<file path="src/rtl/ncsr_axil_master_pkg.sv">
// rtl/ncsr_axil_master_pkg.sv - shared FSM encoding, opcodes and defaults for the CSR AXI-Lite initiator
package ncsr_axil_master_pkg;

    typedef enum logic [2:0] {
        ST_IDLE    = 3'd0,
        ST_WR_REQ  = 3'd1,
        ST_WR_RESP = 3'd2,
        ST_RD_REQ  = 3'd3,
        ST_RD_RESP = 3'd4,
        ST_RSP     = 3'd5
    } ncsr_state_e;

    localparam logic CMD_RD = 1'b0;
    localparam logic CMD_WR = 1'b1;

    localparam int DEF_TIMEOUT_CYCLES = 1024;
    localparam int DEF_TO_CNT_WIDTH   = 16;

endpackage

</file>
<file path="src/rtl/ncsr_axil_master_if.sv">
// rtl/ncsr_axil_master_if.sv - AXI-Lite CSR bus bundle with initiator/target modports
`ifndef AXIL_DATA_WIDTH
`define AXIL_DATA_WIDTH 32
`endif
`ifndef AXIL_STRB_WIDTH
`define AXIL_STRB_WIDTH (`AXIL_DATA_WIDTH/8)
`endif

interface ncsr_axil_master_if #(
    parameter int ADDR_WIDTH = 20
);
    logic [ADDR_WIDTH-1:0]       awaddr_m;
    logic                        awvalid_m;
    logic                        awready_m;
    logic [`AXIL_DATA_WIDTH-1:0] wdata_m;
    logic [`AXIL_STRB_WIDTH-1:0] wstrb_m;
    logic                        wvalid_m;
    logic                        wready_m;
    logic                        bvalid_m;
    logic                        bready_m;
    logic [ADDR_WIDTH-1:0]       araddr_m;
    logic                        arvalid_m;
    logic                        arready_m;
    logic [`AXIL_DATA_WIDTH-1:0] rdata_m;
    logic                        rvalid_m;
    logic                        rready_m;

    modport master (
        output awaddr_m, awvalid_m, wdata_m, wstrb_m, wvalid_m, bready_m,
        output araddr_m, arvalid_m, rready_m,
        input  awready_m, wready_m, bvalid_m, arready_m, rdata_m, rvalid_m
    );

    modport slave (
        input  awaddr_m, awvalid_m, wdata_m, wstrb_m, wvalid_m, bready_m,
        input  araddr_m, arvalid_m, rready_m,
        output awready_m, wready_m, bvalid_m, arready_m, rdata_m, rvalid_m
    );
endinterface

</file>
<file path="src/rtl/ncsr_resp_timer.sv">
// rtl/ncsr_resp_timer.sv - response-wait counter; pulses expired on its last enabled cycle
module ncsr_resp_timer #(
    parameter int TO_CNT_WIDTH   = 16,
    parameter int TIMEOUT_CYCLES = 1024
) (
    input  logic clk,
    input  logic rst,
    input  logic clr_i,
    input  logic en_i,
    output logic expired_o
);
    localparam logic [TO_CNT_WIDTH-1:0] LAST = TO_CNT_WIDTH'(TIMEOUT_CYCLES - 1);

    logic [TO_CNT_WIDTH-1:0] cnt_q, cnt_d;

    always_comb begin
        cnt_d = cnt_q;
        if (clr_i) begin
            cnt_d = '0;
        end else if (en_i) begin
            cnt_d = cnt_q + TO_CNT_WIDTH'(1);
        end
    end

    always_ff @(posedge clk or posedge rst) begin
        if (rst) begin
            cnt_q <= '0;
        end else begin
            cnt_q <= cnt_d;
        end
    end

    assign expired_o = en_i && !clr_i && (cnt_q == LAST);

endmodule

</file>
<file path="src/rtl/ncsr_axil_master.sv">
// rtl/ncsr_axil_master.sv - single-outstanding AXI-Lite CSR initiator with response timeout
// Optional stat counters enabled by NCSR_AXIL_MASTER_STATS_EN.
`ifndef AXIL_DATA_WIDTH
`define AXIL_DATA_WIDTH 32
`endif
`ifndef AXIL_STRB_WIDTH
`define AXIL_STRB_WIDTH (`AXIL_DATA_WIDTH/8)
`endif

module ncsr_axil_master
    import ncsr_axil_master_pkg::*;
#(
    parameter int AXIL_ADDR_WIDTH = 20,
    parameter int TIMEOUT_CYCLES  = DEF_TIMEOUT_CYCLES,
    parameter int TO_CNT_WIDTH    = DEF_TO_CNT_WIDTH
) (
    input  logic                        clk,
    input  logic                        rst,
    input  logic                        cmd_valid,
    output logic                        cmd_ready,
    input  logic                        cmd_wr,
    input  logic [AXIL_ADDR_WIDTH-1:0]  cmd_addr,
    input  logic [`AXIL_DATA_WIDTH-1:0] cmd_wdata,
    input  logic [`AXIL_STRB_WIDTH-1:0] cmd_wstrb,
    output logic                        rsp_valid,
    input  logic                        rsp_ready,
    output logic [`AXIL_DATA_WIDTH-1:0] rsp_rdata,
    output logic                        rsp_timeout,
`ifdef NCSR_AXIL_MASTER_STATS_EN
    output logic [31:0]                 stat_wr_cnt,
    output logic [31:0]                 stat_rd_cnt,
    output logic [31:0]                 stat_to_cnt,
`endif
    ncsr_axil_master_if.master          axil
);
    ncsr_state_e                 state_q, state_d;
    logic [AXIL_ADDR_WIDTH-1:0]  addr_q, addr_d;
    logic [`AXIL_DATA_WIDTH-1:0] wdata_q, wdata_d;
    logic [`AXIL_STRB_WIDTH-1:0] wstrb_q, wstrb_d;
    logic                        aw_done_q, aw_done_d;
    logic                        w_done_q, w_done_d;
    logic [`AXIL_DATA_WIDTH-1:0] rdata_q, rdata_d;
    logic                        to_q, to_d;

    logic awvalid, wvalid, arvalid, bready, rready;
    logic aw_fire, w_fire;
    logic timer_en, timer_expired;

    assign timer_en = (state_q == ST_WR_RESP) || (state_q == ST_RD_RESP);

    ncsr_resp_timer #(
        .TO_CNT_WIDTH   (TO_CNT_WIDTH),
        .TIMEOUT_CYCLES (TIMEOUT_CYCLES)
    ) u_timer (
        .clk       (clk),
        .rst       (rst),
        .clr_i     (!timer_en),
        .en_i      (timer_en),
        .expired_o (timer_expired)
    );

    always_comb begin
        state_d   = state_q;
        addr_d    = addr_q;
        wdata_d   = wdata_q;
        wstrb_d   = wstrb_q;
        aw_done_d = aw_done_q;
        w_done_d  = w_done_q;
        rdata_d   = rdata_q;
        to_d      = to_q;
        cmd_ready = 1'b0;
        rsp_valid = 1'b0;
        awvalid   = 1'b0;
        wvalid    = 1'b0;
        arvalid   = 1'b0;
        bready    = 1'b0;
        rready    = 1'b0;
        aw_fire   = 1'b0;
        w_fire    = 1'b0;

        case (state_q)
            ST_IDLE: begin
                // Both ready lines stay high so late or stray responses are drained here.
                cmd_ready = 1'b1;
                bready    = 1'b1;
                rready    = 1'b1;
                if (cmd_valid) begin
                    addr_d    = cmd_addr;
                    wdata_d   = cmd_wdata;
                    wstrb_d   = cmd_wstrb;
                    aw_done_d = 1'b0;
                    w_done_d  = 1'b0;
                    case (cmd_wr)
                        CMD_WR: state_d = ST_WR_REQ;
                        CMD_RD: state_d = ST_RD_REQ;
                    endcase
                end
            end
            ST_WR_REQ: begin
                awvalid = !aw_done_q;
                wvalid  = !w_done_q;
                aw_fire = awvalid && axil.awready_m;
                w_fire  = wvalid && axil.wready_m;
                if (aw_fire) aw_done_d = 1'b1;
                if (w_fire)  w_done_d  = 1'b1;
                if ((aw_done_q || aw_fire) && (w_done_q || w_fire)) begin
                    state_d = ST_WR_RESP;
                end
            end
            ST_WR_RESP: begin
                bready = 1'b1;
                if (axil.bvalid_m) begin
                    rdata_d = '0;
                    to_d    = 1'b0;
                    state_d = ST_RSP;
                end else if (timer_expired) begin
                    rdata_d = '0;
                    to_d    = 1'b1;
                    state_d = ST_RSP;
                end
            end
            ST_RD_REQ: begin
                arvalid = 1'b1;
                if (axil.arready_m) state_d = ST_RD_RESP;
            end
            ST_RD_RESP: begin
                rready = 1'b1;
                if (axil.rvalid_m) begin
                    rdata_d = axil.rdata_m;
                    to_d    = 1'b0;
                    state_d = ST_RSP;
                end else if (timer_expired) begin
                    rdata_d = '0;
                    to_d    = 1'b1;
                    state_d = ST_RSP;
                end
            end
            ST_RSP: begin
                rsp_valid = 1'b1;
                if (rsp_ready) state_d = ST_IDLE;
            end
            default: state_d = ST_IDLE;
        endcase
    end

    always_ff @(posedge clk or posedge rst) begin
        if (rst) begin
            state_q   <= ST_IDLE;
            addr_q    <= '0;
            wdata_q   <= '0;
            wstrb_q   <= '0;
            aw_done_q <= 1'b0;
            w_done_q  <= 1'b0;
            rdata_q   <= '0;
            to_q      <= 1'b0;
        end else begin
            state_q   <= state_d;
            addr_q    <= addr_d;
            wdata_q   <= wdata_d;
            wstrb_q   <= wstrb_d;
            aw_done_q <= aw_done_d;
            w_done_q  <= w_done_d;
            rdata_q   <= rdata_d;
            to_q      <= to_d;
        end
    end

    assign rsp_rdata      = rdata_q;
    assign rsp_timeout    = to_q;
    assign axil.awaddr_m  = addr_q;
    assign axil.awvalid_m = awvalid;
    assign axil.wdata_m   = wdata_q;
    assign axil.wstrb_m   = wstrb_q;
    assign axil.wvalid_m  = wvalid;
    assign axil.bready_m  = bready;
    assign axil.araddr_m  = addr_q;
    assign axil.arvalid_m = arvalid;
    assign axil.rready_m  = rready;

`ifdef NCSR_AXIL_MASTER_STATS_EN
    logic [31:0] wr_cnt_q, rd_cnt_q, to_cnt_q;
    logic        rsp_entry;

    assign rsp_entry = (state_d == ST_RSP) && (state_q != ST_RSP);

    always_ff @(posedge clk or posedge rst) begin
        if (rst) begin
            wr_cnt_q <= '0;
            rd_cnt_q <= '0;
            to_cnt_q <= '0;
        end else if (rsp_entry) begin
            if (to_d) begin
                to_cnt_q <= to_cnt_q + 32'd1;
            end else if (state_q == ST_WR_RESP) begin
                wr_cnt_q <= wr_cnt_q + 32'd1;
            end else begin
                rd_cnt_q <= rd_cnt_q + 32'd1;
            end
        end
    end

    assign stat_wr_cnt = wr_cnt_q;
    assign stat_rd_cnt = rd_cnt_q;
    assign stat_to_cnt = to_cnt_q;
`endif

endmodule
</file>
<file path="src/flat_wrapper.sv">
// flat-port wrapper written by rule: the top's interface ports become plain ports
module ncsr_axil_master_flat import ncsr_axil_master_pkg::*;
#(
    parameter int AXIL_ADDR_WIDTH = 20,
    parameter int TIMEOUT_CYCLES  = DEF_TIMEOUT_CYCLES,
    parameter int TO_CNT_WIDTH    = DEF_TO_CNT_WIDTH
)
  (clk, rst, cmd_valid, cmd_ready, cmd_wr, cmd_addr, cmd_wdata, cmd_wstrb, rsp_valid, rsp_ready, rsp_rdata, rsp_timeout, axil_awaddr_m, axil_awvalid_m, axil_wdata_m, axil_wstrb_m, axil_wvalid_m, axil_bready_m, axil_araddr_m, axil_arvalid_m, axil_rready_m, axil_awready_m, axil_wready_m, axil_bvalid_m, axil_arready_m, axil_rdata_m, axil_rvalid_m);
  ncsr_axil_master_if axil_i ();
  input  logic clk;
  input  logic rst;
  input  logic cmd_valid;
  output logic cmd_ready;
  input  logic cmd_wr;
  input  logic [AXIL_ADDR_WIDTH-1:0] cmd_addr;
  input  logic [`AXIL_DATA_WIDTH-1:0] cmd_wdata;
  input  logic [`AXIL_STRB_WIDTH-1:0] cmd_wstrb;
  output logic rsp_valid;
  input  logic rsp_ready;
  output logic [`AXIL_DATA_WIDTH-1:0] rsp_rdata;
  output logic rsp_timeout;
  output wire logic [$bits(axil_i.awaddr_m)-1:0] axil_awaddr_m;
  output wire logic [$bits(axil_i.awvalid_m)-1:0] axil_awvalid_m;
  output wire logic [$bits(axil_i.wdata_m)-1:0] axil_wdata_m;
  output wire logic [$bits(axil_i.wstrb_m)-1:0] axil_wstrb_m;
  output wire logic [$bits(axil_i.wvalid_m)-1:0] axil_wvalid_m;
  output wire logic [$bits(axil_i.bready_m)-1:0] axil_bready_m;
  output wire logic [$bits(axil_i.araddr_m)-1:0] axil_araddr_m;
  output wire logic [$bits(axil_i.arvalid_m)-1:0] axil_arvalid_m;
  output wire logic [$bits(axil_i.rready_m)-1:0] axil_rready_m;
  input wire logic [$bits(axil_i.awready_m)-1:0] axil_awready_m;
  input wire logic [$bits(axil_i.wready_m)-1:0] axil_wready_m;
  input wire logic [$bits(axil_i.bvalid_m)-1:0] axil_bvalid_m;
  input wire logic [$bits(axil_i.arready_m)-1:0] axil_arready_m;
  input wire logic [$bits(axil_i.rdata_m)-1:0] axil_rdata_m;
  input wire logic [$bits(axil_i.rvalid_m)-1:0] axil_rvalid_m;
  assign axil_awaddr_m = axil_i.awaddr_m;
  assign axil_awvalid_m = axil_i.awvalid_m;
  assign axil_wdata_m = axil_i.wdata_m;
  assign axil_wstrb_m = axil_i.wstrb_m;
  assign axil_wvalid_m = axil_i.wvalid_m;
  assign axil_bready_m = axil_i.bready_m;
  assign axil_araddr_m = axil_i.araddr_m;
  assign axil_arvalid_m = axil_i.arvalid_m;
  assign axil_rready_m = axil_i.rready_m;
  assign axil_i.awready_m = axil_awready_m;
  assign axil_i.wready_m = axil_wready_m;
  assign axil_i.bvalid_m = axil_bvalid_m;
  assign axil_i.arready_m = axil_arready_m;
  assign axil_i.rdata_m = axil_rdata_m;
  assign axil_i.rvalid_m = axil_rvalid_m;
  ncsr_axil_master #(.AXIL_ADDR_WIDTH(AXIL_ADDR_WIDTH), .TIMEOUT_CYCLES(TIMEOUT_CYCLES), .TO_CNT_WIDTH(TO_CNT_WIDTH)) u_core (.clk(clk), .rst(rst), .cmd_valid(cmd_valid), .cmd_ready(cmd_ready), .cmd_wr(cmd_wr), .cmd_addr(cmd_addr), .cmd_wdata(cmd_wdata), .cmd_wstrb(cmd_wstrb), .rsp_valid(rsp_valid), .rsp_ready(rsp_ready), .rsp_rdata(rsp_rdata), .rsp_timeout(rsp_timeout), .axil(axil_i));
endmodule
</file>
<file path="config.mk">
export PLATFORM = asap7
export DESIGN_NAME = ncsr_axil_master_flat
export DESIGN_NICKNAME = d
export VERILOG_FILES = /design/src/rtl/ncsr_axil_master_pkg.sv /design/src/rtl/ncsr_axil_master_if.sv /design/src/rtl/ncsr_resp_timer.sv /design/src/rtl/ncsr_axil_master.sv /design/src/flat_wrapper.sv
export SDC_FILE = /design/constraint.sdc
export NUM_CORES = 1
export LEC_CHECK = 0
export BUFFER_PORTS_ARGS = -buffer_cell BUFx4_ASAP7_75t_R
export CAP_MARGIN = 20
export CELL_PAD_IN_SITES_DETAIL_PLACEMENT = 0
export CELL_PAD_IN_SITES_GLOBAL_PLACEMENT = 1
export CORE_ASPECT_RATIO = 1.4
export CORE_MARGIN = 1
export CORE_UTILIZATION = 43
export CORNER = BC
export CTS_BUF_LIST = BUFx8_ASAP7_75t_R
export DETAILED_ROUTE_END_ITERATION = 10
export PLACE_DENSITY = 0.95
export SYNTH_ARGS = -nofsm -noshare
export SYNTH_HDL_FRONTEND = slang
export SYNTH_SLANG_ARGS = --single-unit
export TNS_END_PERCENT = 30
</file>
<file path="constraint.sdc">
# times in ps, capacitances in fF
create_clock -name clk -period 450 [get_ports clk]
set_input_delay 0 -clock clk [delete_from_list [all_inputs] [get_ports clk]]
set_output_delay 0 -clock clk [all_outputs]
set_load 10 [all_outputs]
</file>
<file path="asap7_excerpts/config.mk">
# Excerpt of asap7/config.mk
# The design's config.mk overrides what is set with ?=.
export DONT_USE_CELLS          = *x1p*_ASAP7* *xp*_ASAP7*
export DONT_USE_CELLS          += SDF* ICG*
export MIN_ROUTING_LAYER       ?= M2
export MIN_CLK_ROUTING_LAYER   ?= M4
export MAX_ROUTING_LAYER       ?= M7
</file>
<file path="asap7_excerpts/tech.lef">
# Excerpt of asap7/lef/asap7_tech_1x_201209.lef
LAYER M2
  TYPE ROUTING ;
  DIRECTION HORIZONTAL ;
  WIDTH 0.018 ;
  PITCH 0.045 0.036 ;
END M2
LAYER M3
  TYPE ROUTING ;
  DIRECTION VERTICAL ;
  PITCH 0.036 ;
  WIDTH 0.018 ;
END M3
LAYER M4
  TYPE ROUTING ;
  DIRECTION HORIZONTAL ;
  PITCH 0.048 ;
  WIDTH 0.024 ;
END M4
LAYER M5
  TYPE ROUTING ;
  DIRECTION VERTICAL ;
  PITCH 0.048 ;
  WIDTH 0.024 ;
END M5
LAYER M6
  TYPE ROUTING ;
  DIRECTION HORIZONTAL ;
  PITCH 0.064 ;
  WIDTH 0.032 ;
END M6
LAYER M7
  TYPE ROUTING ;
  DIRECTION VERTICAL ;
  PITCH 0.064 ;
  WIDTH 0.032 ;
  TYPE ROUTING ;
  DIRECTION VERTICAL ;
END M7
# Excerpt of asap7/lef/asap7sc7p5t_28_R_1x_220121a.lef
SITE asap7sc7p5t
  CLASS CORE ;
  SIZE 0.054 BY 0.270 ;
END asap7sc7p5t
</file>
<file path="asap7_excerpts/setRC.tcl">
# Excerpt of asap7/setRC.tcl
# kohm/um and fF/um, for estimates until the routed wires are extracted.
set_layer_rc -layer M2 -resistance 4.62311E-02 -capacitance 1.84542E-01
set_layer_rc -layer M3 -resistance 3.63251E-02 -capacitance 1.53955E-01
set_layer_rc -layer M4 -resistance 2.03083E-02 -capacitance 1.89434E-01
set_layer_rc -layer M5 -resistance 1.93005E-02 -capacitance 1.71593E-01
set_layer_rc -layer M6 -resistance 1.18619E-02 -capacitance 1.76146E-01
set_layer_rc -layer M7 -resistance 1.25311E-02 -capacitance 1.47030E-01
set_wire_rc -signal -resistance 3.23151E-02 -capacitance 1.73323E-01
set_wire_rc -clock -resistance 5.13971E-02 -capacitance 1.44549E-01
</file>
<file path="asap7_excerpts/cells.lib">
/* Parts of the Liberty data used for synthesis and timing (excerpt, values as in the source).
   Cells: for some kinds of gate, the type with the most total area after synthesis of run 1. Some
   cells of the worst setup path after synthesis of run 1 are included. Some of that path's arcs
   have their delay table, with only the index points near the path's slews and loads. Units and
   nominal conditions, the same in each file, are given once. Everything else is left out. */
/* asap7/lib/NLDM/asap7sc7p5t_AO_RVT_FF_nldm_211120.lib.gz */
library (asap7sc7p5t_AO_RVT_FF_nldm_211120) {
  delay_model : table_lookup;
  capacitive_load_unit (1,ff);
  leakage_power_unit : "1pW";
  time_unit : "1ps";
  voltage_unit : "1V";
  input_threshold_pct_fall : 50;
  input_threshold_pct_rise : 50;
  nom_temperature : 0;
  nom_voltage : 0.77;
  output_threshold_pct_fall : 50;
  output_threshold_pct_rise : 50;
  slew_lower_threshold_pct_fall : 10;
  slew_lower_threshold_pct_rise : 10;
  slew_upper_threshold_pct_fall : 90;
  slew_upper_threshold_pct_rise : 90;
  operating_conditions (PVT_0P77V_0C) {
    process : 1;
    temperature : 0;
    voltage : 0.77;
  }
  cell (AO21x1_ASAP7_75t_R) {
    area : 0.08748;
    leakage_power () {
      value : 82.0151;
    }
    pin (Y) {
      direction : output;
      function : "(A1 * A2) + (B)";
    }
    pin (A1) {
      direction : input;
      capacitance : 0.620008;
      rise_capacitance : 0.620008;
      fall_capacitance : 0.611597;
    }
    pin (A2) {
      direction : input;
      capacitance : 0.634173;
      rise_capacitance : 0.634173;
      fall_capacitance : 0.634001;
    }
    pin (B) {
      direction : input;
      capacitance : 0.634463;
      rise_capacitance : 0.626818;
      fall_capacitance : 0.634463;
    }
  }
}
/* asap7/lib/NLDM/asap7sc7p5t_INVBUF_RVT_FF_nldm_220122.lib.gz */
library (asap7sc7p5t_INVBUF_RVT_FF_nldm_211120) {
  lu_table_template (delay_template_7x7_x1) {
    variable_1 : input_net_transition;
    variable_2 : total_output_net_capacitance;
  }
  cell (BUFx3_ASAP7_75t_R) {
    area : 0.08748;
    pin (Y) {
      direction : output;
      function : "A";
      timing () {
        related_pin : "A";
        timing_sense : positive_unate;
        timing_type : combinational;
        cell_fall (delay_template_7x7_x1) {
          index_1 ("5, 10, 20");
          index_2 ("1.44, 2.88, 5.76");
          values ( \
            "12.1753, 13.7857, 16.5021", \
            "13.7892, 15.4008, 18.1104", \
            "16.8735, 18.4813, 21.196" \
          );
        }
      }
    }
    pin (A) {
      direction : input;
      capacitance : 0.693513;
      rise_capacitance : 0.693366;
      fall_capacitance : 0.693513;
    }
  }
  cell (INVx1_ASAP7_75t_R) {
    area : 0.04374;
    leakage_power () {
      value : 32.6162;
    }
    pin (Y) {
      direction : output;
      function : "!A";
    }
    pin (A) {
      direction : input;
      capacitance : 0.683716;
      rise_capacitance : 0.683678;
      fall_capacitance : 0.683716;
    }
  }
}
/* asap7/lib/NLDM/asap7sc7p5t_OA_RVT_FF_nldm_211120.lib.gz */
library (asap7sc7p5t_OA_RVT_FF_nldm_211120) {
  cell (OA21x2_ASAP7_75t_R) {
    area : 0.10206;
    leakage_power () {
      value : 118.393;
    }
    pin (Y) {
      direction : output;
      function : "(A1 * B) + (A2 * B)";
    }
    pin (A1) {
      direction : input;
      capacitance : 0.618357;
      rise_capacitance : 0.61012;
      fall_capacitance : 0.618357;
    }
    pin (A2) {
      direction : input;
      capacitance : 0.64849;
      rise_capacitance : 0.64849;
      fall_capacitance : 0.648421;
    }
    pin (B) {
      direction : input;
      capacitance : 0.636321;
      rise_capacitance : 0.636321;
      fall_capacitance : 0.629252;
    }
  }
}
/* asap7/lib/NLDM/asap7sc7p5t_SIMPLE_RVT_FF_nldm_211120.lib.gz */
library (asap7sc7p5t_SIMPLE_RVT_FF_nldm_250407) {
  lu_table_template (delay_template_7x7) {
    variable_1 : input_net_transition;
    variable_2 : total_output_net_capacitance;
  }
  cell (AND2x4_ASAP7_75t_R) {
    area : 0.1458;
    pin (Y) {
      direction : output;
      function : "(A * B)";
      timing () {
        related_pin : "B";
        timing_sense : positive_unate;
        timing_type : combinational;
        cell_rise (delay_template_7x7) {
          index_1 ("5, 10");
          index_2 ("2.88, 5.76, 11.52");
          values ( \
            "14.0492, 16.5452, 20.8609", \
            "15.5063, 17.9984, 22.314" \
          );
        }
      }
    }
    pin (A) {
      direction : input;
      capacitance : 1.12829;
      rise_capacitance : 1.12829;
      fall_capacitance : 1.10568;
    }
    pin (B) {
      direction : input;
      capacitance : 1.0873;
      rise_capacitance : 1.08537;
      fall_capacitance : 1.0873;
    }
  }
  cell (OR4x2_ASAP7_75t_R) {
    area : 0.11664;
    pin (Y) {
      direction : output;
      function : "(A) + (B) + (C) + (D)";
      timing () {
        related_pin : "C";
        timing_sense : positive_unate;
        timing_type : combinational;
        cell_fall (delay_template_7x7) {
          index_1 ("10, 20");
          index_2 ("2.88, 5.76");
          values ( \
            "35.3186, 40.5636", \
            "37.0467, 42.2917" \
          );
        }
      }
    }
    pin (A) {
      direction : input;
      capacitance : 0.656953;
      rise_capacitance : 0.656953;
      fall_capacitance : 0.655805;
    }
    pin (B) {
      direction : input;
      capacitance : 0.61397;
      rise_capacitance : 0.602273;
      fall_capacitance : 0.61397;
    }
    pin (C) {
      direction : input;
      capacitance : 0.611683;
      rise_capacitance : 0.599487;
      fall_capacitance : 0.611683;
    }
    pin (D) {
      direction : input;
      capacitance : 0.629715;
      rise_capacitance : 0.616013;
      fall_capacitance : 0.629715;
    }
  }
  cell (OR5x1_ASAP7_75t_R) {
    area : 0.11664;
    pin (Y) {
      direction : output;
      function : "(A) + (B) + (C) + (D) + (E)";
      timing () {
        related_pin : "A";
        timing_sense : positive_unate;
        timing_type : combinational;
        cell_fall (delay_template_7x7) {
          index_1 ("20, 40");
          index_2 ("0.72, 1.44, 2.88");
          values ( \
            "28.3299, 31.511, 36.6507", \
            "33.325, 36.5633, 41.723" \
          );
        }
      }
    }
    pin (A) {
      direction : input;
      capacitance : 0.56734;
      rise_capacitance : 0.56734;
      fall_capacitance : 0.565436;
    }
    pin (B) {
      direction : input;
      capacitance : 0.522478;
      rise_capacitance : 0.511084;
      fall_capacitance : 0.522478;
    }
    pin (C) {
      direction : input;
      capacitance : 0.520474;
      rise_capacitance : 0.508527;
      fall_capacitance : 0.520474;
    }
    pin (D) {
      direction : input;
      capacitance : 0.52088;
      rise_capacitance : 0.508005;
      fall_capacitance : 0.52088;
    }
    pin (E) {
      direction : input;
      capacitance : 0.561649;
      rise_capacitance : 0.547954;
      fall_capacitance : 0.561649;
    }
  }
  cell (XOR2x2_ASAP7_75t_R) {
    area : 0.16038;
    pin (Y) {
      direction : output;
      function : "(A * !B) + (!A * B)";
      timing () {
        related_pin : "B";
        timing_sense : non_unate;
        timing_type : combinational;
        cell_rise (delay_template_7x7) {
          index_1 ("10, 20, 40");
          index_2 ("1.44, 2.88, 5.76");
          values ( \
            "25.3921, 28.0178, 32.4869", \
            "28.3523, 30.9757, 35.4471", \
            "32.7811, 35.3928, 39.8584" \
          );
        }
      }
    }
    pin (A) {
      direction : input;
      capacitance : 0.995826;
      rise_capacitance : 0.918719;
      fall_capacitance : 0.995826;
    }
    pin (B) {
      direction : input;
      capacitance : 1.08174;
      rise_capacitance : 1.08174;
      fall_capacitance : 1.0752;
    }
  }
}
/* asap7/lib/NLDM/asap7sc7p5t_SEQ_RVT_FF_nldm_220123.lib */
library (asap7sc7p5t_SEQ_RVT_FF_nldm_220123) {
  lu_table_template (delay_template_7x7) {
    variable_1 : input_net_transition;
    variable_2 : total_output_net_capacitance;
  }
  cell (DFFASRHQNx1_ASAP7_75t_R) {
    area : 0.37908;
    leakage_power () {
      value : 190.671;
    }
    pin (QN) {
      direction : output;
      function : "IQN";
      timing () {
        related_pin : "CLK";
        timing_sense : non_unate;
        timing_type : rising_edge;
        cell_fall (delay_template_7x7) {
          index_1 ("5, 10");
          index_2 ("2.88, 5.76, 11.52");
          values ( \
            "46.7566, 56.3899, 71.9257", \
            "48.2945, 57.9249, 73.4601" \
          );
        }
      }
    }
    pin (CLK) {
      direction : input;
      capacitance : 0.503152;
      rise_capacitance : 0.503152;
      fall_capacitance : 0.502958;
    }
    pin (D) {
      direction : input;
      capacitance : 0.623429;
      rise_capacitance : 0.623429;
      fall_capacitance : 0.620511;
    }
    pin (RESETN) {
      direction : input;
      capacitance : 0.802909;
      rise_capacitance : 0.802909;
      fall_capacitance : 0.800303;
    }
    pin (SETN) {
      direction : input;
      capacitance : 1.16446;
      rise_capacitance : 1.16211;
      fall_capacitance : 1.16446;
    }
    ff (IQN,IQNN) {
      clear : "!SETN";
      clocked_on : "CLK";
      next_state : "!D";
      preset : "!RESETN";
    }
  }
}
</file>
# [After elaboration in Yosys (flattened, before gate mapping)]
# Cells that the tools add are included.
[totals] ff_bits=110 in_bits=98 out_inout_bits=116 word_cells=71
[classes] n_addsub=1 n_eq_ne=12 n_mux=30 bitwise_logic=1 n_reduce_logical=18
[ops] operator="two-way mux 32 bit" n=3
[ops] operator="case mux 32 bit (2 select lines)" n=1
[ops] operator="two-way mux 3 bit" n=7
[ops] operator="case mux 3 bit (6 select lines)" n=1
[ops] operator="adder 16 x 1 -> 16 bit, second input constant" n=1
[ops] operator="== test 16 x 10 -> 1 bit, second input constant" n=1
[ops] operator="two-way mux 16 bit" n=1
[ops] operator="two-way mux 1 bit" n=13
[ops] operator="== test 3 x 2 -> 1 bit, second input constant" n=2
[ops] operator="== test 3 bit, second input constant" n=2
[ops] operator="inequality test 2 x 1 -> 1 bit, second input constant" n=3
[ops] operator="inequality test 2 bit, second input constant" n=3
[ops] operator="case mux 1 bit (2 select lines)" n=3
[ops] operator="case mux 3 bit (2 select lines)" n=1
[ops] operator="AND reduction 3 bit" n=2
[ops] operator="logical AND 1 bit" n=4
[ops] operator="AND reduction 4 bit" n=1
[ops] operator="nonzero test 2 bit" n=2
[ops] operator="OR reduction 2 bit" n=2
[ops] operator="== test 3 x 1 -> 1 bit, second input constant" n=1
[ops] operator="logical NOT 3 bit" n=1
[ops] operator="logical OR 1 bit" n=3
[ops] operator="logical NOT 1 bit" n=2
[ops] operator="AND reduction 2 bit" n=1
[ops] operator="NOT 1 bit" n=1

# [Longest topological paths before layout]
# Gate-level depths: netlist of run 1.
[depth] depth_word=6 ltp_mapped=7 depth_no_buf=5

# [Hierarchy]
# A second synthesis of run 1 with hierarchy kept.
[unflattened] cells_unflattened=512 area_unflattened_um2=75.539
[modules_own_cells] module="ncsr_axil_master" instances=1 cells_per_inst=432 area_per_inst_um2=63.190 seq_area_each_um2=35.634
[modules_own_cells] module="ncsr_resp_timer" instances=1 cells_per_inst=80 area_per_inst_um2=12.349 seq_area_each_um2=6.065

# [Worst setup path after synthesis of run 1]
# No wires, ideal clock.
[synth_timing] path_type="register to register" startpoint="register u_core.u_timer.cnt_q[0]" endpoint="register u_core.u_timer.cnt_q[15]" setup_time_ps=14.6 arrival_ps=213.0 slack_ps=222.5 stages_incl_launch_ff=7 path_cell_list="DFFASRHQNx1 > OR5x1 > BUFx3 > OR4x2 > OR5x1 > XOR2x2 > AND2x4"
[synth_between] elab_chain_cells=2
[synth_lines] element="start: declaration" line="ncsr_resp_timer.sv:14" source="logic [TO_CNT_WIDTH-1:0] cnt_q, cnt_d;"
[synth_lines] element="start signal: assignment" line="ncsr_resp_timer.sv:29" source="cnt_q <= cnt_d;"
[synth_lines] element="adder 16 x 1 -> 16 bit" line="ncsr_resp_timer.sv:21" source="cnt_d = cnt_q + TO_CNT_WIDTH'(1);"
[synth_lines] element="two-way mux 16 bit" line="ncsr_resp_timer.sv:18" source="if (clr_i) begin"
[synth_lines] element="via u_core.u_timer.cnt_d[15]" line="ncsr_resp_timer.sv:14"
# The timed path passes the listed nets, and every way through them passes these cells.
# A chain may end at the register's enable or synchronous reset.

# [Worst setup path after layout of run 1]
[layout_timing] startpoint="register u_core.state_q[1]" endpoint="register u_core.addr_q[15] (netlist: u_core.axil.araddr_m[15])"
[layout_between] elab_chain_cells=2
[layout_lines] element="start: declaration" line="ncsr_axil_master.sv:36" source="ncsr_state_e state_q, state_d;"
[layout_lines] element="start signal: assignment" line="ncsr_axil_master.sv:157" source="state_q <= state_d;"
[layout_lines] element="logical NOT 3 bit" line="ncsr_axil_master.sv:81" source="case (state_q)"
[layout_lines] element="AND reduction 2 bit (no line)"
[layout_lines] element="end signal: assignment" line="ncsr_axil_master.sv:158" source="addr_q <= addr_d;"
[layout_lines] element="end: declaration" line="ncsr_axil_master.sv:37" source="logic [AXIL_ADDR_WIDTH-1:0] addr_q, addr_d;"
# No other way between the ends.

# [The excerpt's cells in the synthesized netlist of run 1]
[synth_cells_by_type] lib_cell="DFFASRHQNx1" n=110 total_area_um2=41.699
[synth_cells_by_type] lib_cell="OA21x2" n=58 total_area_um2=5.919
[synth_cells_by_type] lib_cell="AO21x1" n=59 total_area_um2=5.161
[synth_cells_by_type] lib_cell="INVx1" n=98 total_area_um2=4.287
[synth_cells_by_type] lib_cell="XOR2x2" n=5 total_area_um2=0.802
[synth_cells_by_type] lib_cell="OR5x1" n=3 total_area_um2=0.350
[synth_cells_by_type] lib_cell="AND2x4" n=1 total_area_um2=0.146
[synth_cells_by_type] lib_cell="OR4x2" n=1 total_area_um2=0.117
[synth_cells_by_type] lib_cell="BUFx3" n=1 total_area_um2=0.087
[synth_cells_by_type] lib_cell="other types (25)" n=153 total_area_um2=14.872
[synth_cells_by_type] lib_cell="all cells" n=489 total_area_um2=73.439

# [Slew, load and delay along the worst setup path after synthesis of run 1]
# No wires, ideal clock.
[synth_launch] path_type="register to register" launch_clk_at_ps=0.0
[synth_path_arcs] lib_cell="DFFASRHQNx1" pins="CLK to QN" edges="rise to fall" input_slew_ps=0.0 output_load_fF=4.09 cell_delay_ps=49.3 t_out_ps=49.3
[synth_path_arcs] lib_cell="OR5x1" pins="A to Y" edges="fall to fall" input_slew_ps=32.6 output_load_fF=0.69 cell_delay_ps=31.4 t_out_ps=80.6
[synth_path_arcs] lib_cell="BUFx3" pins="A to Y" edges="fall to fall" input_slew_ps=11.4 output_load_fF=5.57 cell_delay_ps=18.4 t_out_ps=99.0
[synth_path_arcs] lib_cell="OR4x2" pins="C to Y" edges="fall to fall" input_slew_ps=12.5 output_load_fF=3.46 cell_delay_ps=36.8 t_out_ps=135.8
[synth_path_arcs] lib_cell="OR5x1" pins="E to Y" edges="fall to fall" input_slew_ps=17.7 output_load_fF=1.68 cell_delay_ps=37.5 t_out_ps=173.3
[synth_path_arcs] lib_cell="XOR2x2" pins="B to Y" edges="fall to rise" input_slew_ps=16.7 output_load_fF=1.09 cell_delay_ps=26.7 t_out_ps=200.0
[synth_path_arcs] lib_cell="AND2x4" pins="B to Y" edges="rise to rise" input_slew_ps=8.0 output_load_fF=0.62 cell_delay_ps=13.0 t_out_ps=213.0
[synth_path_end] arrival_ps=213.0 t_required_ps=435.4 slack_ps=222.5

==> metrics.txt, run 1 <==
# TYPE chip_impl_metric gauge
chip_impl_info{name="cp_cell_sequence",value="AND3x1 > NAND2x1 > BUFx3 > OA21x2 > BUFx2"} 1
chip_impl_info{name="clk_root_buffer_cell",value="BUFx8"} 1
chip_impl_metric{name="synth.avg_cell_area",unit="sq um"} 0.150
chip_impl_metric{name="gp_congestion",unit=""} 0.557
chip_impl_metric{name="max_clock_freq",unit="MHz"} 3540
chip_impl_metric{name="first_global_vias",unit=""} 6284
chip_impl_info{name="reg2reg_to",value="u_core.axil.araddr_m[15]"} 1
chip_impl_metric{name="power-per-cell-area",unit="nW/um^2"} 22400
chip_impl_metric{name="max-clock-path-buffers",unit=""} 2
chip_impl_metric{name="clk_transition_reported_paths",unit="ps"} 16
chip_impl_info{name="critical_path_source_type",value="register"} 1
chip_impl_metric{name="hold_buffers",unit=""} 180
chip_impl_metric{name="rows",unit=""} 56
chip_impl_metric{name="postSynthCellCount",unit=""} 489
chip_impl_metric{name="grt_first_pass_wirelength",unit="um"} 3070
chip_impl_info{name="setup_repair_after_global_routing_missed_its_margin",value="no"} 1
chip_impl_metric{name="route.detailed.drc",unit=""} 0
chip_impl_metric{name="ioPinCount",unit=""} 214
chip_impl_metric{name="worst_clock_skew",unit="ps"} 3.21
chip_impl_metric{name="worst-r2r-cell-count",unit=""} 5
chip_impl_metric{name="dp.final_hpwl",unit="um"} 1270
chip_impl_metric{name="ys_types",unit=""} 34
chip_impl_metric{name="antenna_left",unit=""} 0
chip_impl_metric{name="ys.warnings.count",unit=""} 1
chip_impl_metric{name="antenna-diode-count",unit=""} 0
chip_impl_metric{name="grt_start_max_net_pins",unit=""} 68
chip_impl_metric{name="synth_area",unit="sq um"} 73.4
chip_impl_metric{name="ff2ff_setup_slack",unit="ps"} 168
chip_impl_metric{name="final-max-slew-violation-count",unit=""} 0
chip_impl_metric{name="width_of_the_die",unit="um"} 13.0
chip_impl_metric{name="setup_viol",unit=""} 0
chip_impl_metric{name="worst-path-max-fanout",unit=""} 31
chip_impl_metric{name="detailroute.via_count",unit=""} 6868
chip_impl_metric{name="timing.final.crit_period",unit="ps"} 282
chip_impl_metric{name="totalWireLength",unit="um"} 2050
chip_impl_metric{name="hold_viol_final",unit=""} 0
chip_impl_metric{name="finalPower",unit="mW"} 2.73
chip_impl_metric{name="totalNegativeSetupSlack",unit="ps"} 0
chip_impl_info{name="mostFrequentLayoutCell",value="BUFx2"} 1
chip_impl_info{name="clock_tree_from_tritoncts",value="built"} 1
chip_impl_metric{name="grt_usage",unit="%"} 10.4
chip_impl_metric{name="async_reset_ff_share",unit="%"} 100
chip_impl_metric{name="worstPathRequired",unit="ps"} 480
chip_impl_info{name="critical_path_class",value="register to register"} 1
chip_impl_metric{name="drt-initial-drc-count",unit=""} 144
chip_impl_metric{name="io_buffers",unit=""} 213
chip_impl_metric{name="crit_path_max_incr_delay",unit="ps"} 74
chip_impl_metric{name="worstMarginPinSlew",unit="ps"} 235
chip_impl_metric{name="chipHeight",unit="um"} 17.5
chip_impl_metric{name="slew_headroom",unit="%"} 26.7
chip_impl_info{name="mostFrequentLayoutCells",value="265 x BUFx2, 213 x BUFx4, 110 x DFFASRHQNx1, 110 x TIEHIx1, 97 x INVx1"} 1
chip_impl_metric{name="viasPerCell",unit=""} 5.93
chip_impl_metric{name="design.core.area",unit="sq um"} 167
chip_impl_metric{name="post_route_cells_drive_above_1_share",unit="%"} 55.5
chip_impl_info{name="kind_of_capture_point_of_the_worst_setup_path",value="register"} 1
chip_impl_metric{name="floorplan.initialDensity",unit="%"} 44.1
chip_impl_metric{name="clock_tree.htree_level_count",unit=""} 3
chip_impl_info{name="setup.worst_path.start",value="u_core.state_q[1]"} 1
chip_impl_metric{name="global_route.overflow_total",unit=""} 0
chip_impl_metric{name="drt_first_pass_iters",unit=""} 4
chip_impl_metric{name="ir_worst_vdd",unit="mV"} 12.5
chip_impl_info{name="timing.rr.start",value="u_core.state_q[1]"} 1
chip_impl_metric{name="area_growth",unit="%"} 66.0
chip_impl_metric{name="post_drt_wl_per_cell",unit="um"} 1.77
chip_impl_metric{name="num-nets-final",unit=""} 1139
chip_impl_info{name="path_category_of_the_worst_min_delay_check",value="input pin to register"} 1
chip_impl_metric{name="static-leakage-power",unit="nW"} 60.8
chip_impl_info{name="cp_slowest_cell",value="DFFASRHQNx1"} 1
chip_impl_metric{name="synth_sequential_area_ratio",unit="%"} 56.8
chip_impl_metric{name="worstPathArrival",unit="ps"} 312
chip_impl_metric{name="number_of_buffers_added_by_the_clock_tree_synthesis_step",unit=""} 9
chip_impl_metric{name="ys_ff_latch",unit=""} 110
chip_impl_info{name="endpoint",value="u_core.axil.araddr_m[15]"} 1
chip_impl_metric{name="clock_latency",unit="ps"} 43
chip_impl_metric{name="die_area",unit="sq um"} 228
chip_impl_metric{name="clkSinkCount",unit=""} 110
chip_impl_info{name="run_status",value="complete, no violations"} 1
chip_impl_info{name="synth_ff_type",value="DFFASRHQNx1"} 1
chip_impl_metric{name="post_cts_resized",unit=""} 0
chip_impl_metric{name="cap_viol_max_count",unit=""} 0
chip_impl_metric{name="post-cts-setup-buffer-count",unit=""} 0
chip_impl_metric{name="layout_worst_path_cycle_share",unit="%"} 62.7
==> per-layer routing <==
layer  track usage, %  up-vias  wire length [um]
M7                  0        -                 0
M6                  0        0                 0
M5               3.24        0                82
M4               4.14      100               271
M3               21.5      571              1050
M2               22.2     3628               652
M1                  -     2569                 -
==> metrics by stage <==
stage / setup WS (ps) / instances / utilization [%] / cell area [sq um] / hold WS (ps)
2_1_floorplan: 222 / 598 / - / 78.2 / 3.75
3_3_place_gp: 195 / 877 / 60.0 / 99.9 / 20.9
3_5_place_dp: 188 / 877 / 60.0 / 99.9 / 21.1
4_1_cts: 174 / 1073 / 69.5 / 116 / -24.7
5_1_grt: 161 / 1158 / 73.2 / 122 / -0.199
6_report: 168 / 1158 / 73.2 / 122 / 0.142
==> sequential cells by signal, indices dropped and copies added, names as in the netlist <==
name	flops
u_core.axil.wdata_m	32
u_core.rsp_rdata	32
u_core.axil.araddr_m	20
u_core.u_timer.cnt_q	16
u_core.axil.wstrb_m	4
u_core.state_q	3
u_core.aw_done_q	1
u_core.rsp_timeout	1
u_core.w_done_q	1
==> kinds of logic after synthesis <==
| kind of cell | Yosys count | share of synthesized area (%) |
|---|---|---|
| AND/OR/NAND/NOR | 68 | 8.99 |
| AO/OA/AOI/OAI | 158 | 22.4 |
| other | 1 | 0.0596 |
| flip-flops | 110 | 56.8 |
| buffers and inverters | 147 | 10.7 |
| XOR/XNOR | 5 | 1.09 |
==> worst min path at each step <==
stage / end / from / depth (start not counted) / slack (ps)
4_1_cts: u_core.axil.wdata_m[26] / cmd_wdata[26] / 2 / -25
5_1_grt: u_core.axil.wdata_m[25] / cmd_wdata[25] / 4 / -0.2
6_report: u_core.axil.wdata_m[31] / cmd_wdata[31] / 4 / 0.1
3_5_place_dp: u_core.rsp_rdata[29] / axil_rdata_m[29] / 2 / 21
3_3_place_gp: u_core.rsp_rdata[28] / axil_rdata_m[28] / 2 / 21
2_1_floorplan: u_core.rsp_rdata[29] / axil_rdata_m[29] / 1 / 4
==> power by group <==
| group | internal (mW) | switching, mW | leakage [nW] |
|---|---|---|---|
| Combinational | 0.760 | 1.09 | 46.4 |
| Clock | 0.103 | 0.137 | 1.89 |
| Sequential | 0.575 | 0.0649 | 12.6 |
| Total | 1.44 | 1.30 | 60.8 |
==> final cells by class <==
cell class	count	area, sq um
timing repair buffer	481	41.3
clock inverter	7	1.11
multi-input combinational	231	23.8
sequential	110	41.7
inverter	98	4.30
tap	112	3.27
fill	704	44.7
tie	110	4.81
clock buffer	9	1.57
==> synthesized netlist by cell type (2+ instances only) <==
cell / n / area [sq um]
AND2x2: 8 / 0.700
AND3x1: 20 / 1.75
AND4x1: 2 / 0.204
AO21x1: 59 / 5.16
AO22x1: 32 / 4.20
BUFx2: 48 / 3.50
DFFASRHQNx1: 110 / 41.7
INVx1: 98 / 4.29
NAND2x1: 12 / 1.05
OA21x2: 58 / 5.92
OAI21x1: 4 / 0.467
OR2x4: 3 / 0.350
OR3x1: 6 / 0.525
OR4x1: 3 / 0.306
OR5x1: 3 / 0.350
XOR2x2: 5 / 0.802
==> worst max-delay path: cells and delay by family (launching register included) <==
kind            cells  cell delay [ps]
simple gates        2               95
buf+inv             2               60
flops               1               74
compound gates      1               25
Note: power is estimated with default switching activity, not from simulation.
==> run 2, diff against run 1 <==
Settings changed: ABC_AREA set to 1, CORE_UTILIZATION 43 to 41, PLACE_DENSITY 0.95 to 0.93.
Clock period 450 ps to 268 ps, I/O delays scaled along.
==> metrics.txt, run 2 <==
# TYPE chip_impl_metric gauge
chip_impl_metric{name="crit_path_max_incr_delay",unit="ps"} 64
chip_impl_metric{name="final-max-slew-violation-count",unit=""} 0
chip_impl_metric{name="utilization",unit="%"} 65.9
chip_impl_metric{name="clkSinkCount",unit=""} 110
chip_impl_info{name="netlist_top_cells_area",value="DFFASRHQNx1 53%, AND3x1 7.8%, AO21x1 6.9%"} 1
chip_impl_metric{name="detailroute.via_count",unit=""} 6859
chip_impl_metric{name="hold_viol_final",unit=""} 0
chip_impl_metric{name="worst-r2r-cell-count",unit=""} 5
chip_impl_metric{name="ys_ff_latch",unit=""} 110
chip_impl_info{name="netlist.top_cell.by_area",value="DFFASRHQNx1"} 1
chip_impl_info{name="kind_of_capture_point_of_the_worst_setup_path",value="output pin"} 1
chip_impl_metric{name="p_clk_share",unit="%"} 10.5
chip_impl_info{name="mostFrequentLayoutCell",value="BUFx2"} 1
chip_impl_metric{name="layout_worst_path_cycle_share",unit="%"} 94.5
chip_impl_metric{name="critPathBufInv",unit=""} 3
chip_impl_metric{name="clock_tree.htree_level_count",unit=""} 3
chip_impl_info{name="reg2reg_to",value="u_core.aw_done_q"} 1
chip_impl_metric{name="io_buffers",unit=""} 213
chip_impl_metric{name="power-per-cell-area",unit="nW/um^2"} 32200
chip_impl_info{name="post-synth-top-count-cell",value="INVx1"} 1
chip_impl_metric{name="antenna_left",unit=""} 0
chip_impl_metric{name="num-nets-final",unit=""} 1179
chip_impl_metric{name="synth_area",unit="sq um"} 78.8
chip_impl_metric{name="drt_first_pass_iters",unit=""} 4
chip_impl_info{name="hold_path_startpoint",value="axil_rvalid_m"} 1
chip_impl_info{name="clock_tree_from_tritoncts",value="built"} 1
chip_impl_metric{name="ioPinCount",unit=""} 214
chip_impl_metric{name="share_of_yosys_cell_area_claimed_by_the_top_area_cell_type",unit="%"} 52.9
chip_impl_metric{name="cap_viol_max_count",unit=""} 0
chip_impl_metric{name="totalWireLength",unit="um"} 2040
chip_impl_info{name="synth.top_cells.by_count",value="115 x INVx1, 110 x DFFASRHQNx1, 70 x AND3x1, 62 x AO21x1, 53 x NAND2x1"} 1
chip_impl_info{name="synth_ff_type",value="DFFASRHQNx1"} 1
chip_impl_metric{name="max_clock_freq",unit="MHz"} 3950
chip_impl_metric{name="die_area",unit="sq um"} 252
chip_impl_info{name="run_status",value="complete, no violations"} 1
chip_impl_info{name="critical_path_class",value="register to output pin"} 1
chip_impl_metric{name="worstMarginPinSlew",unit="ps"} 111
chip_impl_metric{name="first_global_vias",unit=""} 6666
chip_impl_metric{name="p_sw_share",unit="%"} 50.8
chip_impl_metric{name="setup_viol",unit=""} 0
chip_impl_metric{name="fin_cells",unit=""} 1206
chip_impl_metric{name="timing.final.crit_period",unit="ps"} 253
chip_impl_metric{name="design.core.area",unit="sq um"} 189
chip_impl_metric{name="m4_length",unit="um"} 144
chip_impl_metric{name="m3_wirelength",unit="um"} 1120
chip_impl_metric{name="stdcell_area",unit="sq um"} 125
chip_impl_metric{name="width_of_the_die",unit="um"} 13.7
chip_impl_info{name="top_layer_used",value="M5"} 1
chip_impl_info{name="path_category_of_the_worst_min_delay_check",value="input pin to register"} 1
chip_impl_metric{name="antenna-diode-count",unit=""} 0
chip_impl_metric{name="placed_cells_incl_taps",unit=""} 969
chip_impl_metric{name="ff2ff_setup_slack",unit="ps"} 30
chip_impl_metric{name="grt_start_max_net_pins",unit=""} 59
chip_impl_info{name="timing.rr.start",value="u_core.state_q[1]"} 1
chip_impl_info{name="clk_root_buffer_cell",value="BUFx8"} 1
chip_impl_info{name="critical_path_source_type",value="register"} 1
chip_impl_metric{name="finalPower",unit="mW"} 4.01
chip_impl_metric{name="power.net_switching",unit="mW"} 2.03
chip_impl_info{name="cp_cell_sequence",value="INVx1 > NOR2x1 > BUFx6f > BUFx4"} 1
chip_impl_metric{name="totalNegativeSetupSlack",unit="ps"} 0
chip_impl_metric{name="pwr-share-seq",unit="%"} 25.7
chip_impl_info{name="end_of_the_worst_hold_path",value="u_core.state_q[0]"} 1
chip_impl_metric{name="synth.avg_cell_area",unit="sq um"} 0.140
chip_impl_metric{name="dp.final_hpwl",unit="um"} 1390
chip_impl_metric{name="rows",unit=""} 60
chip_impl_metric{name="gp_congestion",unit=""} 0.544
chip_impl_metric{name="clock_latency",unit="ps"} 43
chip_impl_metric{name="whs_path_depth",unit=""} 6
chip_impl_metric{name="worstPathRequired",unit="ps"} 268
chip_impl_metric{name="static-leakage-power",unit="nW"} 63.2
chip_impl_metric{name="number_of_buffers_added_by_the_clock_tree_synthesis_step",unit=""} 9
chip_impl_info{name="setup_repair_after_global_routing_missed_its_margin",value="no"} 1
chip_impl_metric{name="slew_headroom",unit="%"} 65.2
chip_impl_info{name="mostFrequentLayoutCells",value="221 x BUFx2, 213 x BUFx4, 114 x INVx1"} 1
chip_impl_metric{name="cellInternalPower",unit="mW"} 1.97
chip_impl_metric{name="area_growth",unit="%"} 58.1
chip_impl_metric{name="global_route.overflow_total",unit=""} 0
chip_impl_metric{name="grt_usage",unit="%"} 9.71
chip_impl_metric{name="postSynthCellCount",unit=""} 564
chip_impl_metric{name="worstPathArrival",unit="ps"} 253
chip_impl_metric{name="post_route_cells_drive_above_1_share",unit="%"} 45.2
chip_impl_metric{name="worst_clock_skew",unit="ps"} 3.30
chip_impl_metric{name="place_area",unit="sq um"} 106
chip_impl_metric{name="max-clock-path-buffers",unit=""} 2
chip_impl_metric{name="ys.warnings.count",unit=""} 1
chip_impl_metric{name="ys_types",unit=""} 24
chip_impl_metric{name="drt-initial-drc-count",unit=""} 132
chip_impl_metric{name="route.layer.m2.wl",unit="um"} 637
chip_impl_metric{name="chipHeight",unit="um"} 18.4
chip_impl_metric{name="worst-path-max-fanout",unit=""} 38
chip_impl_metric{name="comb_power_share",unit="%"} 63.9
chip_impl_metric{name="floorplan.initialDensity",unit="%"} 41.7
chip_impl_metric{name="synth_sequential_area_ratio",unit="%"} 52.9
chip_impl_metric{name="async_reset_ff_share",unit="%"} 100
chip_impl_metric{name="post_drt_wl_per_cell",unit="um"} 1.69
chip_impl_metric{name="viasPerCell",unit=""} 5.69
chip_impl_metric{name="ir_worst_vdd",unit="mV"} 14.6
chip_impl_metric{name="clk_transition_reported_paths",unit="ps"} 16
chip_impl_metric{name="grt_first_pass_wirelength",unit="um"} 3180
chip_impl_info{name="family_of_cells_with_the_greatest_summed_delay_on_the_critical_path",value="buffers and inverters"} 1
chip_impl_info{name="cp_slowest_cell",value="DFFASRHQNx1"} 1
chip_impl_metric{name="route.detailed.drc",unit=""} 0
[run 2: cell count changes in the layout (fill, tap and decap cells not counted), sizes merged, moves of 5 or more]
cell | previous run | this run
BUF | 490 | 455
OR3 | 8 | 0
NAND2 | 12 | 60
OAI21 | 4 | 40
NOR2 | 2 | 24
XOR2 | 5 | 0
AO22 | 32 | 0
INV | 103 | 123
AOI21 | 1 | 6
OA21 | 58 | 6
AND3 | 20 | 70
[run 2: layer usage]
metal,up-vias,GRT usage [%]
M7,-,0
M6,0,0
M5,0,4.84
M4,148,2.02
M3,439,21.5
M2,3624,19.0
M1,2648,-
[run 2: stage by stage]
stage	hold WS [ps]	setup slack [ps]
after floorplan	2.38	60.0
after global placement	20.8	48.5
final	4.56	14.8
after global routing	4.80	10.1
after CTS	-16.1	22.4
after detailed placement	21.1	42.5
[run 2: worst max path at each step]
stage	start	to	slack, ps	depth (start not counted)
after floorplan	u_core.state_q[0]	u_core.rsp_rdata[0]	60	9
after global placement	u_core.state_q[2]	u_core.rsp_rdata[6]	48	10
after detailed placement	u_core.state_q[1]	u_core.aw_done_q	42	5
after CTS	u_core.state_q[1]	cmd_ready	22	4
after global routing	u_core.state_q[1]	cmd_ready	10	4
final	u_core.state_q[1]	cmd_ready	15	4
[run 2: cell families after synthesis]
kind of cell    count (synthesis)  synth area share (%)
flops                         110                  52.9
compound gates                114                  14.5
buf+inv                       166                  11.9
simple gates                  173                  20.6
other cells                     1                0.0555
[run 2: worst register-to-register path: stages (launching register included)]
cell	delay, ps
DFFASRHQNx1	64
INVx1	25
NOR2x1	38
NAND2x1	22
BUFx6f	31
AO21x1	42
[run 2: what timing repair did]
action	CTS	global route
resized for setup	0	0
hold buffers	198	23
hold endpoints to repair	123	40
setup buffers	0	0
endpoints found under the setup margin	0	0
[run 2: power by group through the flow]
stage	logic, mW	registers [mW]	clock network (mW)
floorplan	1.88	1.02	0
global placement	2.47	1.04	0
detailed placement	2.48	1.04	0
CTS	2.55	1.03	0.426
global route	2.63	1.04	0.443
finish	2.56	1.03	0.420
[run 2: layout make-up]
cell class / instances / area [sq um]
clock inverters: 5 / 0.685
clock buffers: 11 / 1.92
well taps: 120 / 3.50
repair buffers: 444 / 39.0
inverters: 119 / 5.31
flip-flops and latches: 110 / 41.7
multi-input cells: 287 / 27.7
tie cells: 110 / 4.81
fillers: 898 / 64.4
==> run 3, diff against run 2 <==
Settings changed: CELL_PAD_IN_SITES_DETAIL_PLACEMENT 0 to unset, CELL_PAD_IN_SITES_GLOBAL_PLACEMENT 1 to unset, CORE_UTILIZATION 41 to 52, PLACE_DENSITY 0.93 to 0.91.
==> metrics.txt, run 3 (synthesized netlist as in run 2, its figures left out) <==
# TYPE chip_impl_metric gauge
chip_impl_info{name="run_status",value="finished, violations left"} 1
chip_impl_info{name="failed_checks",value="negative hold slack"} 1
chip_impl_metric{name="rows",unit=""} 53
chip_impl_info{name="top_layer_used",value="M5"} 1
chip_impl_metric{name="design.core.area",unit="sq um"} 148
chip_impl_metric{name="global_route.overflow_total",unit=""} 0
chip_impl_info{name="critical_path_source_type",value="register"} 1
chip_impl_metric{name="grt_start_max_net_pins",unit=""} 59
chip_impl_metric{name="totalWireLength",unit="um"} 2230
chip_impl_info{name="clock_tree_from_tritoncts",value="built"} 1
chip_impl_metric{name="route.layer.m2.wl",unit="um"} 598
chip_impl_metric{name="antenna_left",unit=""} 0
chip_impl_info{name="clk_root_buffer_cell",value="BUFx8"} 1
chip_impl_metric{name="die_area",unit="sq um"} 205
chip_impl_info{name="mostFrequentLayoutCells",value="217 x BUFx2, 213 x BUFx4, 115 x INVx1"} 1
chip_impl_info{name="kind_of_capture_point_of_the_worst_setup_path",value="output pin"} 1
chip_impl_metric{name="grt_first_pass_wirelength",unit="um"} 3440
chip_impl_metric{name="power-per-cell-area",unit="nW/um^2"} 32400
chip_impl_metric{name="antenna-diode-count",unit=""} 0
chip_impl_metric{name="comb_power_share",unit="%"} 64.4
chip_impl_metric{name="static-leakage-power",unit="nW"} 62.5
chip_impl_metric{name="dp.final_hpwl",unit="um"} 1370
chip_impl_info{name="timing.rr.start",value="u_core.u_timer.cnt_q[2]"} 1
chip_impl_metric{name="cellInternalPower",unit="mW"} 1.94
chip_impl_metric{name="clk_transition_reported_paths",unit="ps"} 16
chip_impl_metric{name="finalPower",unit="mW"} 4.00
chip_impl_info{name="setup_repair_after_global_routing_missed_its_margin",value="no"} 1
chip_impl_metric{name="m3_wirelength",unit="um"} 1220
chip_impl_metric{name="gp_congestion",unit=""} 0.554
chip_impl_metric{name="ir_worst_vdd",unit="mV"} 20.2
chip_impl_metric{name="ioPinCount",unit=""} 214
chip_impl_metric{name="clock_tree.htree_level_count",unit=""} 3
chip_impl_info{name="hold_path_startpoint",value="rsp_ready"} 1
chip_impl_metric{name="crit_path_max_incr_delay",unit="ps"} 64
chip_impl_metric{name="worst_clock_skew",unit="ps"} 3.14
chip_impl_metric{name="worst-r2r-cell-count",unit=""} 9
chip_impl_metric{name="final-max-slew-violation-count",unit=""} 0
chip_impl_metric{name="layout_worst_path_cycle_share",unit="%"} 96.0
chip_impl_metric{name="io_buffers",unit=""} 213
chip_impl_metric{name="post_drt_wl_per_cell",unit="um"} 1.88
chip_impl_metric{name="setup_viol",unit=""} 0
chip_impl_metric{name="fin_cells",unit=""} 1188
chip_impl_metric{name="width_of_the_die",unit="um"} 12.4
chip_impl_metric{name="worstPathRequired",unit="ps"} 268
chip_impl_info{name="path_category_of_the_worst_min_delay_check",value="input pin to register"} 1
chip_impl_metric{name="max-clock-path-buffers",unit=""} 2
chip_impl_metric{name="m4_length",unit="um"} 254
chip_impl_metric{name="whs_path_depth",unit=""} 6
chip_impl_metric{name="number_of_buffers_added_by_the_clock_tree_synthesis_step",unit=""} 9
chip_impl_metric{name="grt_usage",unit="%"} 13.1
chip_impl_metric{name="post_cts_resized",unit=""} 0
chip_impl_metric{name="clock_latency",unit="ps"} 43
chip_impl_metric{name="totalNegativeSetupSlack",unit="ps"} 0
chip_impl_info{name="mostFrequentLayoutCell",value="BUFx2"} 1
chip_impl_metric{name="worstPathArrival",unit="ps"} 257
chip_impl_metric{name="worst-path-max-fanout",unit=""} 45
chip_impl_metric{name="chipHeight",unit="um"} 16.6
chip_impl_metric{name="cap_viol_max_count",unit=""} 0
chip_impl_metric{name="timing.final.crit_period",unit="ps"} 257
chip_impl_metric{name="post_route_cells_drive_above_1_share",unit="%"} 44.9
chip_impl_metric{name="placed_cells_incl_taps",unit=""} 955
chip_impl_metric{name="area_growth",unit="%"} 56.5
chip_impl_metric{name="max_clock_freq",unit="MHz"} 3880
chip_impl_metric{name="route.detailed.drc",unit=""} 0
chip_impl_metric{name="slew_headroom",unit="%"} 65.2
chip_impl_info{name="critical_path_class",value="register to output pin"} 1
chip_impl_metric{name="first_global_vias",unit=""} 6886
chip_impl_metric{name="dp_slack",unit="ps"} 34.5
chip_impl_metric{name="power.net_switching",unit="mW"} 2.06
chip_impl_metric{name="drt-initial-drc-count",unit=""} 172
chip_impl_info{name="end_of_the_worst_hold_path",value="u_core.state_q[2]"} 1
chip_impl_metric{name="utilization",unit="%"} 83.1
chip_impl_info{name="cp_slowest_cell",value="DFFASRHQNx1"} 1
chip_impl_metric{name="detailroute.via_count",unit=""} 7078
chip_impl_metric{name="p_clk_share",unit="%"} 9.8
chip_impl_metric{name="timing.final.ws_setup",unit="ps"} 10.6
chip_impl_metric{name="hold_viol_final",unit=""} 1
chip_impl_metric{name="worstMarginPinSlew",unit="ps"} 112
chip_impl_metric{name="holdWs",unit="ps"} -1.21
chip_impl_metric{name="num-nets-final",unit=""} 1175
chip_impl_metric{name="p_sw_share",unit="%"} 51.5
chip_impl_metric{name="viasPerCell",unit=""} 5.96
chip_impl_metric{name="clkSinkCount",unit=""} 110
chip_impl_metric{name="floorplan.initialDensity",unit="%"} 53.1
chip_impl_metric{name="ff2ff_setup_slack",unit="ps"} 24
chip_impl_info{name="reg2reg_to",value="u_core.rsp_rdata[26]"} 1
chip_impl_info{name="cp_cell_sequence",value="INVx1 > NOR2x1 > BUFx3 > BUFx4"} 1
chip_impl_metric{name="drt_first_pass_iters",unit=""} 4
chip_impl_metric{name="pwr-share-seq",unit="%"} 25.8
run 3: changes by cell type in the layout (fill, tap and decap cells not counted), sizes merged:
cell     delta
CKINVDC     -1
BUF         -6
INV         +3
run 3: worst max-delay path by stage:
stage                                  from                   end  slack (ps)
finish                    u_core.state_q[1]             cmd_ready          11
CTS                       u_core.state_q[1]             cmd_ready          18
floorplan                 u_core.state_q[0]   u_core.rsp_rdata[0]          60
global placement    u_core.u_timer.cnt_q[0]  u_core.rsp_rdata[26]          41
detailed placement  u_core.u_timer.cnt_q[2]  u_core.rsp_rdata[28]          35
global route              u_core.state_q[1]             cmd_ready           4
run 3: area by class of cell:
| type | instances | area (sq um) |
|---|---|---|
| Tap cell | 106 | 3.09 |
| Fill cell | 529 | 25.1 |
| Tie cell | 110 | 4.81 |
| Inverter | 119 | 5.31 |
| Sequential cell | 110 | 41.7 |
| Timing Repair Buffer | 440 | 38.5 |
| Multi-Input combinational cell | 287 | 27.7 |
| Clock buffer | 9 | 1.57 |
| Clock inverter | 7 | 0.598 |
run 3: stage by stage:
step                      instance area (sq um)  hold slack (ps)
after floorplan                            83.5             2.38
after global placement                      105             20.8
after detailed placement                    105             21.0
after CTS                                   122            -15.9
after global routing                        123            0.199
final                                       123            -1.21
run 3: repair_timing:
action,4_1_cts,5_1_grt
hold buffers,195,22
setup buffers,0,0
hold endpoints to repair,125,42
run 3: routing by layer:
metal / global-route usage (%) / vias up
M6: 0 / 0
M1: - / 2640
M4: 4.02 / 165
M7: 0 / -
M2: 24.3 / 3663
M3: 29.4 / 610
M5: 5.83 / 0
run 3: worst max-delay path: cells and delay by family (launching register included):
family	cells	cell delay [ps]
buffers and inverters	3	107
DFF	1	64
and+or+nand+nor	1	23
run 3: power by group through the flow:
stage                     Clock (mW)  Combinational, mW  Sequential [mW]
after global routing           0.407               2.64             1.04
after detailed placement           0               2.47             1.04
after global placement             0               2.46             1.04
after floorplan                    0               1.88             1.02
after CTS                      0.390               2.54             1.03
final                          0.392               2.58             1.03
